**src/rtl/dang9_pkg.sv**
```systemverilog
// dang9_pkg: shared widths, default table geometry, ball state encoding and the
// velocity saturation helper used by the per-ball motion stage.
package dang9_pkg;

    localparam int V_W      = 10;
    localparam int M_W      = 12;
    localparam int BALL_R   = 12;
    localparam int BALL_D   = 2 * BALL_R;
    localparam int TABLE_L  = 40;
    localparam int TABLE_R  = 600;
    localparam int TABLE_T  = 40;
    localparam int TABLE_B  = 440;
    localparam int POCKET_D = 16;

    typedef enum logic [1:0] {IDLE, MOVE, HOLD, SUNK} state_t;

    function automatic logic signed [V_W-1:0] sat(input logic signed [V_W-1:0] v,
                                                  input int lim);
        logic signed [V_W-1:0] hi;
        hi = V_W'(lim);
        if (v > hi) return hi;
        if (v < -hi) return -hi;
        return v;
    endfunction

endpackage

```
**src/rtl/ball_axis_step.sv**
```systemverilog
// ball_axis_step: one axis of a frame update -- integrate position, clip to the
// cushion limits (reflecting velocity), then apply the friction step toward zero.
module ball_axis_step
    import dang9_pkg::*;
(
    input  logic        [V_W-1:0] pos,
    input  logic signed [V_W-1:0] vel,
    input  logic        [V_W-1:0] lo,
    input  logic        [V_W-1:0] hi,
    input  logic                  fric_strobe,
    output logic        [V_W-1:0] next_pos,
    output logic signed [V_W-1:0] next_vel,
    output logic                  bounced
);

    logic signed [M_W-1:0] np;
    logic signed [M_W-1:0] v_ext;
    logic signed [M_W-1:0] v_b;
    logic signed [M_W-1:0] lo_s;
    logic signed [M_W-1:0] hi_s;

    // Landing exactly on a limit is a bounce, so the centre never leaves [lo, hi].
    always_comb begin
        v_ext    = M_W'(vel);
        lo_s     = signed'(M_W'(lo));
        hi_s     = signed'(M_W'(hi));
        np       = signed'(M_W'(pos)) + v_ext;
        bounced  = 1'b0;
        next_pos = np[V_W-1:0];
        v_b      = v_ext;
        if (np <= lo_s) begin
            bounced  = 1'b1;
            next_pos = lo;
            v_b      = -v_ext;
        end else if (np >= hi_s) begin
            bounced  = 1'b1;
            next_pos = hi;
            v_b      = -v_ext;
        end
        if (fric_strobe && (v_b != '0)) begin
            v_b = v_b[M_W-1] ? v_b + M_W'(1) : v_b - M_W'(1);
        end
        next_vel = v_b[V_W-1:0];
    end

endmodule

```
**src/rtl/ball_motion.sv**
```systemverilog
// ball_motion: one ball's position/velocity integrator with cushion bounce, friction
// and collision reload. Optional pocket detection is enabled by defining BALL_POCKET_EN.
module ball_motion
    import dang9_pkg::*;
#(
    parameter int X_INIT   = 320,
    parameter int Y_INIT   = 240,
    parameter int TBL_L    = TABLE_L,
    parameter int TBL_R    = TABLE_R,
    parameter int TBL_T    = TABLE_T,
    parameter int TBL_B    = TABLE_B,
    parameter int V_MAX    = 15,
    parameter int FRIC_DIV = 8,
    parameter int COOL_FR  = 4
) (
    input  logic                  clk,
    input  logic                  rst_n,
    input  logic                  frame_tick,
    input  logic                  shoot_valid,
    input  logic signed [V_W-1:0] shoot_vx,
    input  logic signed [V_W-1:0] shoot_vy,
    input  logic                  coll_valid,
    input  logic signed [V_W-1:0] coll_vx,
    input  logic signed [V_W-1:0] coll_vy,
    output logic        [V_W-1:0] x,
    output logic        [V_W-1:0] y,
    output logic        [V_W-1:0] v_mag_x,
    output logic        [V_W-1:0] v_mag_y,
    output logic signed [V_W-1:0] dir_x,
    output logic signed [V_W-1:0] dir_y,
    output logic                  moving,
    output logic                  pocketed
);

    localparam int FW = (FRIC_DIV > 1) ? $clog2(FRIC_DIV) : 1;
    localparam int CW = (COOL_FR > 0) ? $clog2(COOL_FR + 1) : 1;
    localparam logic [V_W-1:0] X_LO = V_W'(TBL_L + BALL_R);
    localparam logic [V_W-1:0] X_HI = V_W'(TBL_R - BALL_R);
    localparam logic [V_W-1:0] Y_LO = V_W'(TBL_T + BALL_R);
    localparam logic [V_W-1:0] Y_HI = V_W'(TBL_B - BALL_R);

    state_t                state, state_nx;
    logic        [V_W-1:0] x_nx, y_nx;
    logic signed [V_W-1:0] vx, vy, vx_nx, vy_nx;
    logic        [FW-1:0]  fric_cnt, fric_nx;
    logic        [CW-1:0]  cool_cnt, cool_nx;
    logic        [V_W-1:0] ax_pos, ay_pos;
    logic signed [V_W-1:0] ax_vel, ay_vel;
    logic                  bx, by, unused_bounce;
    logic                  fric_wrap, stopped;
    logic                  coll_load, shoot_load, frame_upd;

    assign fric_wrap     = (fric_cnt == FW'(FRIC_DIV - 1));
    assign coll_load     = coll_valid && ((state == IDLE) || (state == MOVE));
    assign shoot_load    = shoot_valid && (state == IDLE);
    assign frame_upd     = frame_tick && ((state == MOVE) || (state == HOLD));
    assign stopped       = (ax_vel == '0) && (ay_vel == '0);
    assign unused_bounce = bx ^ by;

    ball_axis_step u_axis_x (
        .pos(x), .vel(vx), .lo(X_LO), .hi(X_HI), .fric_strobe(fric_wrap),
        .next_pos(ax_pos), .next_vel(ax_vel), .bounced(bx)
    );

    ball_axis_step u_axis_y (
        .pos(y), .vel(vy), .lo(Y_LO), .hi(Y_HI), .fric_strobe(fric_wrap),
        .next_pos(ay_pos), .next_vel(ay_vel), .bounced(by)
    );

`ifdef BALL_POCKET_EN
    logic pocketed_r, pocketed_nx, in_pocket;

    function automatic logic near(input logic [V_W-1:0] a, input int b);
        int d;
        d = int'(a) - b;
        return (d <= POCKET_D) && (d >= -POCKET_D);
    endfunction

    // Pockets sit on every (left/mid/right) x (top/bottom) y combination.
    assign in_pocket = (near(ax_pos, TBL_L) || near(ax_pos, TBL_R) ||
                        near(ax_pos, (TBL_L + TBL_R) / 2)) &&
                       (near(ay_pos, TBL_T) || near(ay_pos, TBL_B));
    assign pocketed  = pocketed_r;

    always_ff @(posedge clk or negedge rst_n) begin
        if (!rst_n) pocketed_r <= 1'b0;
        else        pocketed_r <= pocketed_nx;
    end
`else
    assign pocketed = 1'b0;
`endif

    always_ff @(posedge clk or negedge rst_n) begin
        if (!rst_n) begin
            state    <= IDLE;
            x        <= V_W'(X_INIT);
            y        <= V_W'(Y_INIT);
            vx       <= '0;
            vy       <= '0;
            fric_cnt <= '0;
            cool_cnt <= '0;
        end else begin
            state    <= state_nx;
            x        <= x_nx;
            y        <= y_nx;
            vx       <= vx_nx;
            vy       <= vy_nx;
            fric_cnt <= fric_nx;
            cool_cnt <= cool_nx;
        end
    end

    // A collision load replaces the frame update of the same clk.
    always_comb begin
        state_nx = state;
        x_nx     = x;
        y_nx     = y;
        vx_nx    = vx;
        vy_nx    = vy;
        fric_nx  = fric_cnt;
        cool_nx  = cool_cnt;
`ifdef BALL_POCKET_EN
        pocketed_nx = pocketed_r;
`endif
        if (coll_load) begin
            vx_nx    = sat(coll_vx, V_MAX);
            vy_nx    = sat(coll_vy, V_MAX);
            fric_nx  = '0;
            cool_nx  = CW'(COOL_FR);
            state_nx = HOLD;
        end else if (shoot_load) begin
            vx_nx    = sat(shoot_vx, V_MAX);
            vy_nx    = sat(shoot_vy, V_MAX);
            fric_nx  = '0;
            state_nx = MOVE;
        end else if (frame_upd) begin
            x_nx    = ax_pos;
            y_nx    = ay_pos;
            vx_nx   = ax_vel;
            vy_nx   = ay_vel;
            fric_nx = fric_wrap ? '0 : fric_cnt + FW'(1);
            if (state == MOVE) begin
                if (stopped) state_nx = IDLE;
            end else begin
                cool_nx = (cool_cnt != '0) ? cool_cnt - CW'(1) : '0;
                if (cool_cnt <= CW'(1)) state_nx = stopped ? IDLE : MOVE;
            end
`ifdef BALL_POCKET_EN
            if (in_pocket) begin
                vx_nx       = '0;
                vy_nx       = '0;
                state_nx    = SUNK;
                pocketed_nx = 1'b1;
            end
`endif
        end
    end

    always_comb begin
        v_mag_x = vx[V_W-1] ? V_W'(-vx) : V_W'(vx);
        v_mag_y = vy[V_W-1] ? V_W'(-vy) : V_W'(vy);
        dir_x   = vx[V_W-1] ? '1 : V_W'(1);
        dir_y   = vy[V_W-1] ? '1 : V_W'(1);
        moving  = (state == MOVE) || (state == HOLD);
    end

endmodule

```
**config.mk**
```make
export PLATFORM = ihp-sg13g2
export DESIGN_NAME = ball_motion
export DESIGN_NICKNAME = d
export VERILOG_FILES = /design/src/rtl/dang9_pkg.sv /design/src/rtl/ball_axis_step.sv /design/src/rtl/ball_motion.sv
export SDC_FILE = /design/constraint.sdc
export NUM_CORES = 1
export LEC_CHECK = 0
export ABC_AREA = 1
export BUFFER_PORTS_ARGS = -buffer_cell sg13g2_buf_2
export CORE_MARGIN = 24
export CORE_UTILIZATION = 41
export DETAILED_ROUTE_END_ITERATION = 6
export GPL_ROUTABILITY_DRIVEN = 0
export SYNTH_ARGS = -nofsm -noshare
export SYNTH_HDL_FRONTEND = slang
export SYNTH_SLANG_ARGS = --single-unit
```
**constraint.sdc**
```tcl
create_clock -name clk -period 4.16 [get_ports clk]
set_input_delay 0.208 -clock clk [delete_from_list [all_inputs] [get_ports clk]]
set_output_delay 0.208 -clock clk [all_outputs]
set_load 0.02 [all_outputs]
```
Word-level counts from Yosys, hierarchy flattened
Index checks and enable logic that the tools add are counted.
Cells by class
  add/subtract/negate cells: 12
  $lt $le $gt $ge: 13
  eq/ne operators: 6
  mux-type cells: 78
  bitwise operators: 2
  reductions and logical operators: 20
Operators by type and width (count)
  10-bit 2-to-1 mux: 34
  12-bit 2-to-1 mux: 4
  10-bit by 5-bit > comparator with 1-bit output, second input constant: 4
  10-bit by 5-bit less-than comparator with 1-bit output, second input constant: 4
  3-bit 2-to-1 mux: 9
  1-bit 2-to-1 mux: 25
  11-bit by 10-bit adder with 12-bit output: 2
  12-bit by 7-bit <= comparator with 1-bit output, second input constant: 2
  10-bit negator with 12-bit output: 2
  12-bit nonzero test: 2
  10-bit by 2-bit adder with 10-bit output, second input constant: 2
  10-bit logical NOT: 2
  10-bit negator: 2
  10-bit by 2-bit subtractor with 10-bit output, second input constant: 2
  12-bit by 10-bit >= comparator with 1-bit output, second input constant: 1
  12-bit by 11-bit >= comparator with 1-bit output, second input constant: 1
  2-bit 2-to-1 mux: 6
  3-bit AND reduction: 3
  1-bit logical AND: 6
  3-bit nonzero test: 2
  2-bit inequality test, second input constant: 2
  4-bit inequality test, second input constant: 1
  4-bit nonzero test: 1
  3-bit by 1-bit adder with 3-bit output, second input constant: 1
  other kinds (9): 11
Word-level totals
  flip-flop bits (word level): 48
  bits of input ports: 45
  output and inout port bits: 62
  word-level logic and storage cells: 138

Longest topological paths before layout
Gate-level depths: netlist of the first run.
  word-level depth: 15
  depth in mapped cells: 42

Cells and area by module
A second synthesis of the first run with hierarchy kept.
Second synthesis, totals
  cells, all modules: 1050
  area total of the unflattened synthesis: 11224.5 um2
Modules (own cells, without submodules)
  ball_motion: instances 1, cells each 404, area an instance 5625.8 um2, sequential area each 2351.5 um2
  ball_axis_step: instances 2, cells each 323, area an instance 2799.3 um2, sequential area each 0.0 um2

Worst setup path before layout of the first run
Ideal clock, no wire load.
  kind: register -> register
  start point: register y[0]
  end point: register state[0]
  setup time: 0.119 ns
  arrival: 2.769 ns
  required time: 4.041 ns
  setup slack: 1.272 ns
  stages on the path, launching flop included: 37
  cells stage by stage: dfrbpq_1 > nand2_2 > o21ai_1 > nand2_2 > nand3_1 > nand3_1 > nand2_2 > nand3_1 > nand2_2 > nand3_1 > nand3_1 > nand2_2 > nor2_2 > nand2_2 > nand2_1 > nand2_2 > buf_8 > inv_4 > buf_8 > nand2_1 > nand3_1 > a21oi_1 > xnor2_1 > nor2_1 > nand3_1 > nor2_1 > nand3_1 > nor2_2 > nand2_2 > nor2b_2 > nand3_1 > nor2b_2 > nand2_2 > nand2_2 > nand2_2 > nand2_1 > nand2_1
Between the ends
  word-level cells in the longest chain between the ends: 15
Ends and longest elaborated chain
  from (decl): RTL line ball_motion.sv:26  | output logic [V_W-1:0] y,
  from (signal assigned): RTL line ball_motion.sv:97  | y <= V_W'(Y_INIT);
  from (signal assigned): RTL line ball_motion.sv:105  | y <= y_nx;
  11-bit by 10-bit adder with 12-bit output *: RTL line ball_axis_step.sv:27  | np = signed'(M_W'(pos)) + v_ext;
  12-bit by 10-bit >= comparator with 1-bit output: RTL line ball_axis_step.sv:35  | end else if (np >= hi_s) begin
  12-bit 2-to-1 mux: RTL line ball_axis_step.sv:35
  12-bit 2-to-1 mux *: RTL line ball_axis_step.sv:31  | if (np <= lo_s) begin
  10-bit by 2-bit subtractor with 10-bit output (tied with other cells): RTL line ball_axis_step.sv:41  | v_b = v_b[M_W-1] ? v_b + M_W'(1) : v_b - M_W'(1);
  10-bit 2-to-1 mux or 1-bit logical AND (tied branches): RTL line ball_axis_step.sv:41, ball_axis_step.sv:40
  10-bit 2-to-1 mux *: RTL line ball_axis_step.sv:40  | if (fric_strobe && (v_b != '0)) begin
  10-bit logical NOT *: RTL line ball_motion.sv:57  | assign stopped = (ax_vel == '0) && (ay_vel == '0);
  1-bit logical AND *: RTL line ball_motion.sv:57
  1-bit 2-to-1 mux: RTL line ball_motion.sv:146  | if (cool_cnt <= CW'(1)) state_nx = stopped ? IDLE : MOVE;
  2-bit 2-to-1 mux: RTL line ball_motion.sv:146
  2-bit 2-to-1 mux: RTL line ball_motion.sv:142  | if (state == MOVE) begin
  2-bit 2-to-1 mux: RTL line ball_motion.sv:136  | end else if (frame_upd) begin
  2-bit 2-to-1 mux: RTL line ball_motion.sv:131  | end else if (shoot_load) begin
  2-bit 2-to-1 mux: RTL line ball_motion.sv:125  | if (coll_load) begin
  to (signal assigned): RTL line ball_motion.sv:103  | state <= state_nx;
  to (decl): RTL line ball_motion.sv:42  | state_t state, state_nx;
Mark *: on every way between the ends. The rest lies on a longest branch, timed or not. The select of a mux whose other input is x is not followed.
A chain may end at the register's enable or synchronous reset.

Final worst setup path of the first run
  start point: register vx[0]
  end point: register state[0]
Between the ends
  word-level cells in the longest chain between the ends: 15
Ends and longest elaborated chain
  from (decl): RTL line ball_motion.sv:44  | logic signed [V_W-1:0] vx, vy, vx_nx, vy_nx;
  from (signal assigned): RTL line ball_motion.sv:106  | vx <= vx_nx;
  11-bit by 10-bit adder with 12-bit output: RTL line ball_axis_step.sv:27
  12-bit by 11-bit >= comparator with 1-bit output: RTL line ball_axis_step.sv:35
  12-bit 2-to-1 mux: RTL line ball_axis_step.sv:35
  12-bit 2-to-1 mux *: RTL line ball_axis_step.sv:31
  10-bit by 2-bit subtractor with 10-bit output (tied with other cells): RTL line ball_axis_step.sv:41
  10-bit 2-to-1 mux or 1-bit logical AND (tied branches): RTL line ball_axis_step.sv:41, ball_axis_step.sv:40
  10-bit 2-to-1 mux *: RTL line ball_axis_step.sv:40
  10-bit logical NOT *: RTL line ball_motion.sv:57
  1-bit logical AND *: RTL line ball_motion.sv:57
  1-bit 2-to-1 mux: RTL line ball_motion.sv:146
  2-bit 2-to-1 mux: RTL line ball_motion.sv:146
  2-bit 2-to-1 mux: RTL line ball_motion.sv:142
  2-bit 2-to-1 mux: RTL line ball_motion.sv:136
  2-bit 2-to-1 mux: RTL line ball_motion.sv:131
  2-bit 2-to-1 mux: RTL line ball_motion.sv:125
Marks and branches as above.

==> results of run 1 <==
-- worst max-delay path, delay by kind of cell, from the launching register on --
kind                   cells  cell delay [ns]
AOI/OAI and AO/OA          2             0.25
buffers and inverters      3             0.42
DFF                        1             0.28
and+or+nand+nor           32             2.59
-- layer usage --
metal / up-vias / track usage (%) / share of wire [%]
Metal1: 3078 / - / -
Metal2: 2524 / 18.4 / 54
Metal4: 0 / 0.138 / 3.6
Metal3: 115 / 11.5 / 43
Metal5: - / 0 / 0
-- flip-flops by register name (all words and copies together), names as in the netlist --
name,cells
fric_cnt,3
vx,10
cool_cnt,3
x,10
vy,10
y,9
state,2
-- through the flow --
step / std cells / setup WS [ns] / hold slack [ns] / instance area, um2
final: 1003 / 0.506 / 0.302 / 10500
after global routing: 1003 / 0.0775 / 0.302 / 10500
after CTS: 1003 / 0.529 / 0.289 / 10500
after detailed placement: 993 / 0.554 / 0.295 / 10200
after global placement: 993 / 0.569 / 0.283 / 10200
after floorplan: 921 / 1.27 / 0.268 / 9700
-- worst min path at each step --
stage	from	to	slack, ns	depth (start not counted)
final	cool_cnt[2]	cool_cnt[2]	0.30	2
after global routing	rst_n	vy[2]	0.30	1
after CTS	frame_tick	cool_cnt[2]	0.29	4
after detailed placement	cool_cnt[2]	cool_cnt[2]	0.30	2
after global placement	cool_cnt[2]	cool_cnt[2]	0.28	2
after floorplan	cool_cnt[2]	cool_cnt[2]	0.27	2
-- cell type report --
class,count,area [um2]
Clock buffer,9,212
Clock inverter,1,5.44
Fill cell,1561,12800
Inverter,148,816
Multi-Input combinational cell,660,5930
Sequential cell,47,2300
Tie cell,4,29.0
Timing Repair Buffer,134,1160
-- Yosys cell counts --
cell      count
inv_4         1
and2_1        3
nor2_2        5
nand2b_2      1
nand2b_1     19
buf_8         9
nand4_1      10
nor3_1       13
buf_2         5
buf_4         2
xnor2_1      35
nand3b_1      3
inv_2         3
o21ai_1      58
a21o_1        4
nand2_2      31
inv_1       144
buf_1        46
tielo         1
nor2b_1      13
xor2_1       13
nand2_1     197
a21oi_2       3
a22oi_1      27
nor2_1       92
nand3_1      71
or2_1         1
a21oi_1      52
nor2b_2       2
nor3_2        1
nor4_1        6
tiehi         1
dfrbpq_1     47
-- cell families (layout without fill, tap and decap cells) --
| family | after synthesis | count (layout) | share of synthesized area, % |
|---|---|---|---|
| and+or+nand+nor | 468 | 468 | 39.7 |
| other | 2 | 4 | 0.150 |
| AOI/OAI and AO/OA | 144 | 144 | 14.3 |
| buffers and inverters | 210 | 292 | 14.8 |
| DFF | 47 | 47 | 23.8 |
| xor gates and xnor gates | 48 | 48 | 7.20 |
==> results.yml, run 1 <==
run_status:
  status: "finished, final reports clean"
job:
  maxCapViolations: 0
clocking:
  cts_sinks: 47
  cts_buffers: 9
  htree_levels: 3
  cts_tree: "built"
  clk_pin_slew_ns: 0.03
  root_buffer: "buf_8"
  clk_latency_ns: 0.18
  ctsHoldBuffers: 0
  post-cts-setup-buffers: 0
  cts_buffer_depth: 2
  cts_resized: 0
setup_path:
  crit_path_end_kind: "register"
  r2r-start: "vx[0]"
  reg2reg_slack_ns: 0.51
  path_class: "reg2reg"
  slowest_stage: "dfrbpq_1"
  start_kind: "register"
  crit_fanout: 8
  rr_endpoint: "state[0]"
  worstPathRequired_ns: 4.22
  crit_start: "vx[0]"
  critPathMaxStageDelay_ns: 0.28
  endpoint: "state[0]"
  crit_top_cell: "nand2_2"
  rr_worst_depth: 37
  arrival_ns: 3.72
floorplanning:
  die_area_mm2: 0.0407
  core_area_mm2: 0.0232
  tap_cells: 0
  dieWidth_um: 202
  pin_count: 107
  chipHeight_um: 202
  initial_core_util_pct: 41.7
  core.rowCount: 40
timing:
  drv_fanout: 0
  grt_setup_unrepaired: "false"
  hold_violations: 0
  worstMarginPinSlew_ns: 0.386
  tns_ns: 0
  period_needed_ns: 3.65
  fmax_mhz: 274
  min_period_over_period_pct: 87.8
  slew_headroom_pct: 84.6
  final_max_slew_viol_count: 0
  skew_ns: 0.00491
  setup_viol: 0
synthesis:
  synthesis.area_mm2: 0.00968
  synth_top_area_share_pct: 23.8
  synth_seq_cells: 47
  synth.distinct_cells: 33
  ys_seq_area_share_pct: 23.8
  synthTopCellsByArea: "dfrbpq_1 (24%), nand2_1 (15%), inv_1 (8.1%)"
  netlist_instances: 919
  synth.avg_cell_area_um2: 10.5
  yosysWarningCount: 1
  synth_area_leader_cell: "dfrbpq_1"
route:
  wl_mm: 22.7
  initialDrtViolationCount: 281
  avgViaCountPerCell: 5.70
  firstDrtPassIters: 4
  wl_metal3_mm: 9.67
  routedLengthmetal2_mm: 12.2
  route.metal4.wl_um: 819
  drc: 0
  wl_per_cell_um: 22.7
  routed-via-count: 5717
  antenna_left: 0
grt:
  grt_first_pass_wirelength_mm: 35.4
  first_global_vias: 5712
  antenna_found_initial: 0
  grt_max_degree: 9
  grt_overflow: 0
  grt_use_total_pct: 7.31
layout:
  antenna_cells: 0
  layout_common_cells: "nand2_1 (197), inv_1 (145), buf_2 (102)"
  area_growth_pct: 7.94
  final_common_cell: "nand2_1"
  fin_util_pct: 45.0
  final_nets: 1049
  drive_above_1_share_pct: 15.8
min_path:
  min_path_type: "reg2reg"
placed_design:
  port_buffers: 102
  dp_hpwl_mm: 19.2
Power of run 1 is not shown: default switching activity piles up to over one toggle a cycle in this logic, so the estimate is an artifact.
==> run 2: changes to the inputs <==
--- a/config.mk
+++ b/config.mk
@@ -7,7 +7,7 @@
 export LEC_CHECK = 0
 export ABC_AREA = 1
 export BUFFER_PORTS_ARGS = -buffer_cell sg13g2_buf_2
-export CORE_MARGIN = 24
+export CORE_MARGIN = 20
 export CORE_UTILIZATION = 41
 export DETAILED_ROUTE_END_ITERATION = 6
 export GPL_ROUTABILITY_DRIVEN = 0
==> run 2 against run 1 <==
  * Maximum frequency rose by 0.45%
  * Register-to-register slack improved by 0.02 ns
  * Via count down 0.58%
  * Sequential cell count unchanged
  * Utilization grew 1.3 points
  * Global-route usage rose by 0.40 points
  * Routed wire length decreased by 3.2%
  * Cell area did not move
  * Count of clock-buffer cells in the layout did not move
  * Sequential share of layout area unchanged
  * Critical path type unchanged
==> results.yml, run 2 (synthesized netlist as in run 1, its figures left out) <==
run_status:
  status: "finished, final reports clean"
floorplanning:
  core.rowCount: 39
  chipHeight_um: 194
  initial_core_util_pct: 42.9
  tap_cells: 0
  core_area_mm2: 0.0226
  pin_count: 107
  dieWidth_um: 194
  die_area_mm2: 0.0375
timing:
  skew_ns: 0.00434
  hold_violations: 0
  tns_ns: 0
  setup_viol: 0
  drv_fanout: 0
  grt_setup_unrepaired: "false"
  slew_headroom_pct: 84.4
  worstMarginPinSlew_ns: 0.390
  period_needed_ns: 3.64
  fmax_mhz: 275
  min_period_over_period_pct: 87.4
  final_max_slew_viol_count: 0
setup_path:
  slowest_stage: "dfrbpq_1"
  crit_fanout: 8
  worstPathRequired_ns: 4.22
  start_kind: "register"
  path_class: "reg2reg"
  arrival_ns: 3.70
  critPathMaxStageDelay_ns: 0.29
  crit_path_end_kind: "register"
  crit_top_cell: "nand2_2"
layout:
  area_growth_pct: 7.94
  largest_registers: "vx (10), vy (10), x (10)"
  drive_above_1_share_pct: 15.8
  antenna_cells: 0
  final_nets: 1049
  layout_common_cells: "nand2_1 (197), inv_1 (145), buf_2 (102)"
  final_common_cell: "nand2_1"
clocking:
  cts_tree: "built"
  ctsHoldBuffers: 0
  cts_buffers: 9
  cts_sinks: 47
  htree_levels: 3
  clk_pin_slew_ns: 0.03
  clk_latency_ns: 0.18
  cts_resized: 0
  root_buffer: "buf_8"
  cts_buffer_depth: 2
  post-cts-setup-buffers: 0
route:
  drc: 0
  routed-via-count: 5684
  initialDrtViolationCount: 240
  wl_mm: 22.0
  avgViaCountPerCell: 5.67
  firstDrtPassIters: 5
  antenna_left: 0
  wl_per_cell_um: 21.9
job:
  maxCapViolations: 0
grt:
  grt_max_degree: 9
  first_global_vias: 5629
  grt_first_pass_wirelength_mm: 33.8
  antenna_found_initial: 0
  grt_overflow: 0
  grt_use_total_pct: 7.71
min_path:
  min_path_type: "in2reg"
placed_design:
  port_buffers: 102
  dp_hpwl_mm: 18.7
[run 2: metrics by stage]
step	instances	cell area (um2)	setup WS (ns)	hold WS, ns	util [%]
finish	1003	10500	0.522	0.300	46.3
detailed placement	993	10200	0.575	0.297	45.3
CTS	1003	10500	0.529	0.279	46.3
floorplan	921	9700	1.27	0.268	-
global placement	993	10200	0.591	0.302	45.3
global route	1003	10500	0.120	0.293	46.3
[run 2: path summary, 6_finish.rpt]
check | slack, ns | cells after the start | startpoint | to
min in group asynchronous | 0.31 | 1 | rst_n | vy[3]
min reg2reg | 0.31 | 2 | state[0] | state[0]
min | 0.30 | 4 | frame_tick | cool_cnt[2]
max in group asynchronous | 3.29 | 3 | rst_n | x[1]
max reg2reg | 0.52 | 34 | vx[0] | state[1]
max | 0.52 | 34 | vx[0] | state[1]
[run 2: routing by layer]
layer,global-route usage (%),vias to the layer above,wire length [um]
Metal2,19.5,2485,12000
Metal5,0,-,0
Metal3,12.1,124,9160
Metal1,-,3075,-
Metal4,0,0,813
[run 2: cell type report]
class	count	area [um2]
Multi-Input combinational cell	660	5930
Clock buffer	9	212
Timing Repair Buffer	134	1160
Clock inverter	1	5.44
Tie cell	4	29.0
Sequential cell	47	2300
Fill cell	1517	12100
Inverter	148	816
[run 2: critical path: cells and delay by family, from the launching register on]
kind            cells  cell delay (ns)
simple gates       26             2.06
compound gates      3             0.47
buf+inv             3             0.42
flops               1             0.29
xor+xnor            2             0.28
Power of run 2 is left out for the same reason.
==> run 3: changes to the inputs <==
--- a/config.mk
+++ b/config.mk
@@ -6,10 +6,10 @@
 export NUM_CORES = 1
 export LEC_CHECK = 0
 export ABC_AREA = 1
-export BUFFER_PORTS_ARGS = -buffer_cell sg13g2_buf_2
 export CORE_MARGIN = 20
 export CORE_UTILIZATION = 41
 export DETAILED_ROUTE_END_ITERATION = 6
+export DONT_BUFFER_PORTS = 1
 export GPL_ROUTABILITY_DRIVEN = 0
 export SYNTH_ARGS = -nofsm -noshare
 export SYNTH_HDL_FRONTEND = slang
==> run 3 against run 2 <==
  * Via count shrank 7.4%
  * Global-route usage shrank 0.22 points
  * Routed wire length shrank 5.1%
  * Largest cell class unchanged
  * Hold slack lost 0.17 ns
  * Count of clock-buffer cells in the layout is the same
  * Worst setup slack gained 0.12 ns
==> results.yml, run 3 (synthesized netlist as in run 1, its figures left out) <==
timing:
  worstMarginPinSlew_ns: 0.670
  drv_fanout: 0
  worst_slack_ns: 0.639
  setup_viol: 0
  final_max_slew_viol_count: 0
  tns_ns: 0
  hold_violations: 0
  period_needed_ns: 3.52
  min_period_over_period_pct: 84.6
  grt_setup_unrepaired: "false"
  skew_ns: 0.00674
  fmax_mhz: 284
  slew_headroom_pct: 73.3
  whs_ns: 0.131
job:
  maxCapViolations: 0
grt:
  grt_overflow: 0
  grt_first_pass_wirelength_mm: 32.4
  grt_use_total_pct: 7.49
  grt_max_degree: 48
  antenna_found_initial: 0
  first_global_vias: 5258
route:
  initialDrtViolationCount: 249
  firstDrtPassIters: 4
  wl_per_cell_um: 23.3
  wl_mm: 20.9
  avgViaCountPerCell: 5.88
  antenna_left: 0
  routed-via-count: 5263
  drc: 0
floorplanning:
  die_area_mm2: 0.0375
  pin_count: 107
  core_area_mm2: 0.0226
  tap_cells: 0
  core.rowCount: 39
  chipHeight_um: 194
  dieWidth_um: 194
  initial_core_util_pct: 42.9
setup_path:
  path_class: "reg2reg"
  crit_path_end_kind: "register"
  slowest_stage: "dfrbpq_1"
  critPathMaxStageDelay_ns: 0.36
  start_kind: "register"
  worstPathRequired_ns: 4.23
  reg2reg_slack_ns: 0.64
  arrival_ns: 3.59
  crit_fanout: 8
  crit_top_cell: "nand2_2"
clocking:
  post-cts-setup-buffers: 0
  htree_levels: 3
  ctsHoldBuffers: 0
  cts_tree: "built"
  cts_sinks: 47
  cts_buffers: 9
  cts_buffer_depth: 2
  cts_resized: 0
  clk_latency_ns: 0.18
  root_buffer: "buf_8"
  clk_pin_slew_ns: 0.04
placed_design:
  dp_hpwl_mm: 17.4
  dp_slack_ns: 0.665
  port_buffers: 0
  dp_cells: 885
run_status:
  status: "finished, final reports clean"
layout:
  drive_above_1_share_pct: 6.26
  seq_area_mm2: 0.00230
  finalNonFillerCells: 895
  fillers: 1507
  layout_common_cells: "nand2_1 (197), inv_1 (145), nor2_1 (92)"
  area_growth_pct: -2.06
  final_nets: 941
  largest_registers: "vx (10), vy (10), x (10)"
  final_common_cell: "nand2_1"
  antenna_cells: 0
  multiInputGateArea_mm2: 0.00593
min_path:
  min_path_type: "in2async"
-- run 3: changes by cell type in the layout (fill, tap and decap cells not counted) --
| cell | change |
|---|---|
| buf_2 | -102 |
| buf_1 | -6 |
-- run 3: area by class of cell --
type / count / share of cell area [%]
Clock buffer: 9 / 2.24
Multi-Input combinational cell: 660 / 62.5
Tie cell: 4 / 0.306
Clock inverter: 1 / 0.0574
Inverter: 148 / 8.61
Timing Repair Buffer: 26 / 1.99
Sequential cell: 47 / 24.3
-- run 3: worst paths after layout --
check | start | endpoint | depth (start not counted)
worst max-delay path | vy[0] | state[0] | 35
worst min-delay path | rst_n | vy[0] | 0
worst max register to register | vy[0] | state[0] | 35
worst min register to register | cool_cnt[2] | cool_cnt[2] | 2
max in group asynchronous | rst_n | vx[8] | 0
min in group clk | frame_tick | cool_cnt[2] | 3
-- run 3: per-stage QoR --
step	area [um2]	utilization [%]
after floorplan	9700	-
after global placement	9270	41.0
after detailed placement	9270	41.0
after CTS	9480	42.0
after global routing	9480	42.0
final	9480	42.0
-- run 3: per-layer routing --
layer	part of all wire [%]	wire (um)	GRT usage [%]	up-vias
Metal1	-	-	-	2852
Metal2	54	11300	18.6	2328
Metal3	43	8900	12.1	83
Metal4	3.1	639	0	0
Metal5	0	0	0	-
-- run 3: critical path: cells and delay by family, from the launching register on --
kind / cells / cell delay, ns
AO/OA/AOI/OAI: 1 / 0.17
buffers and inverters: 3 / 0.30
AND/OR/NAND/NOR: 30 / 2.43
flip-flops: 1 / 0.36
XOR/XNOR: 1 / 0.19
Power of run 3 is left out for the same reason.
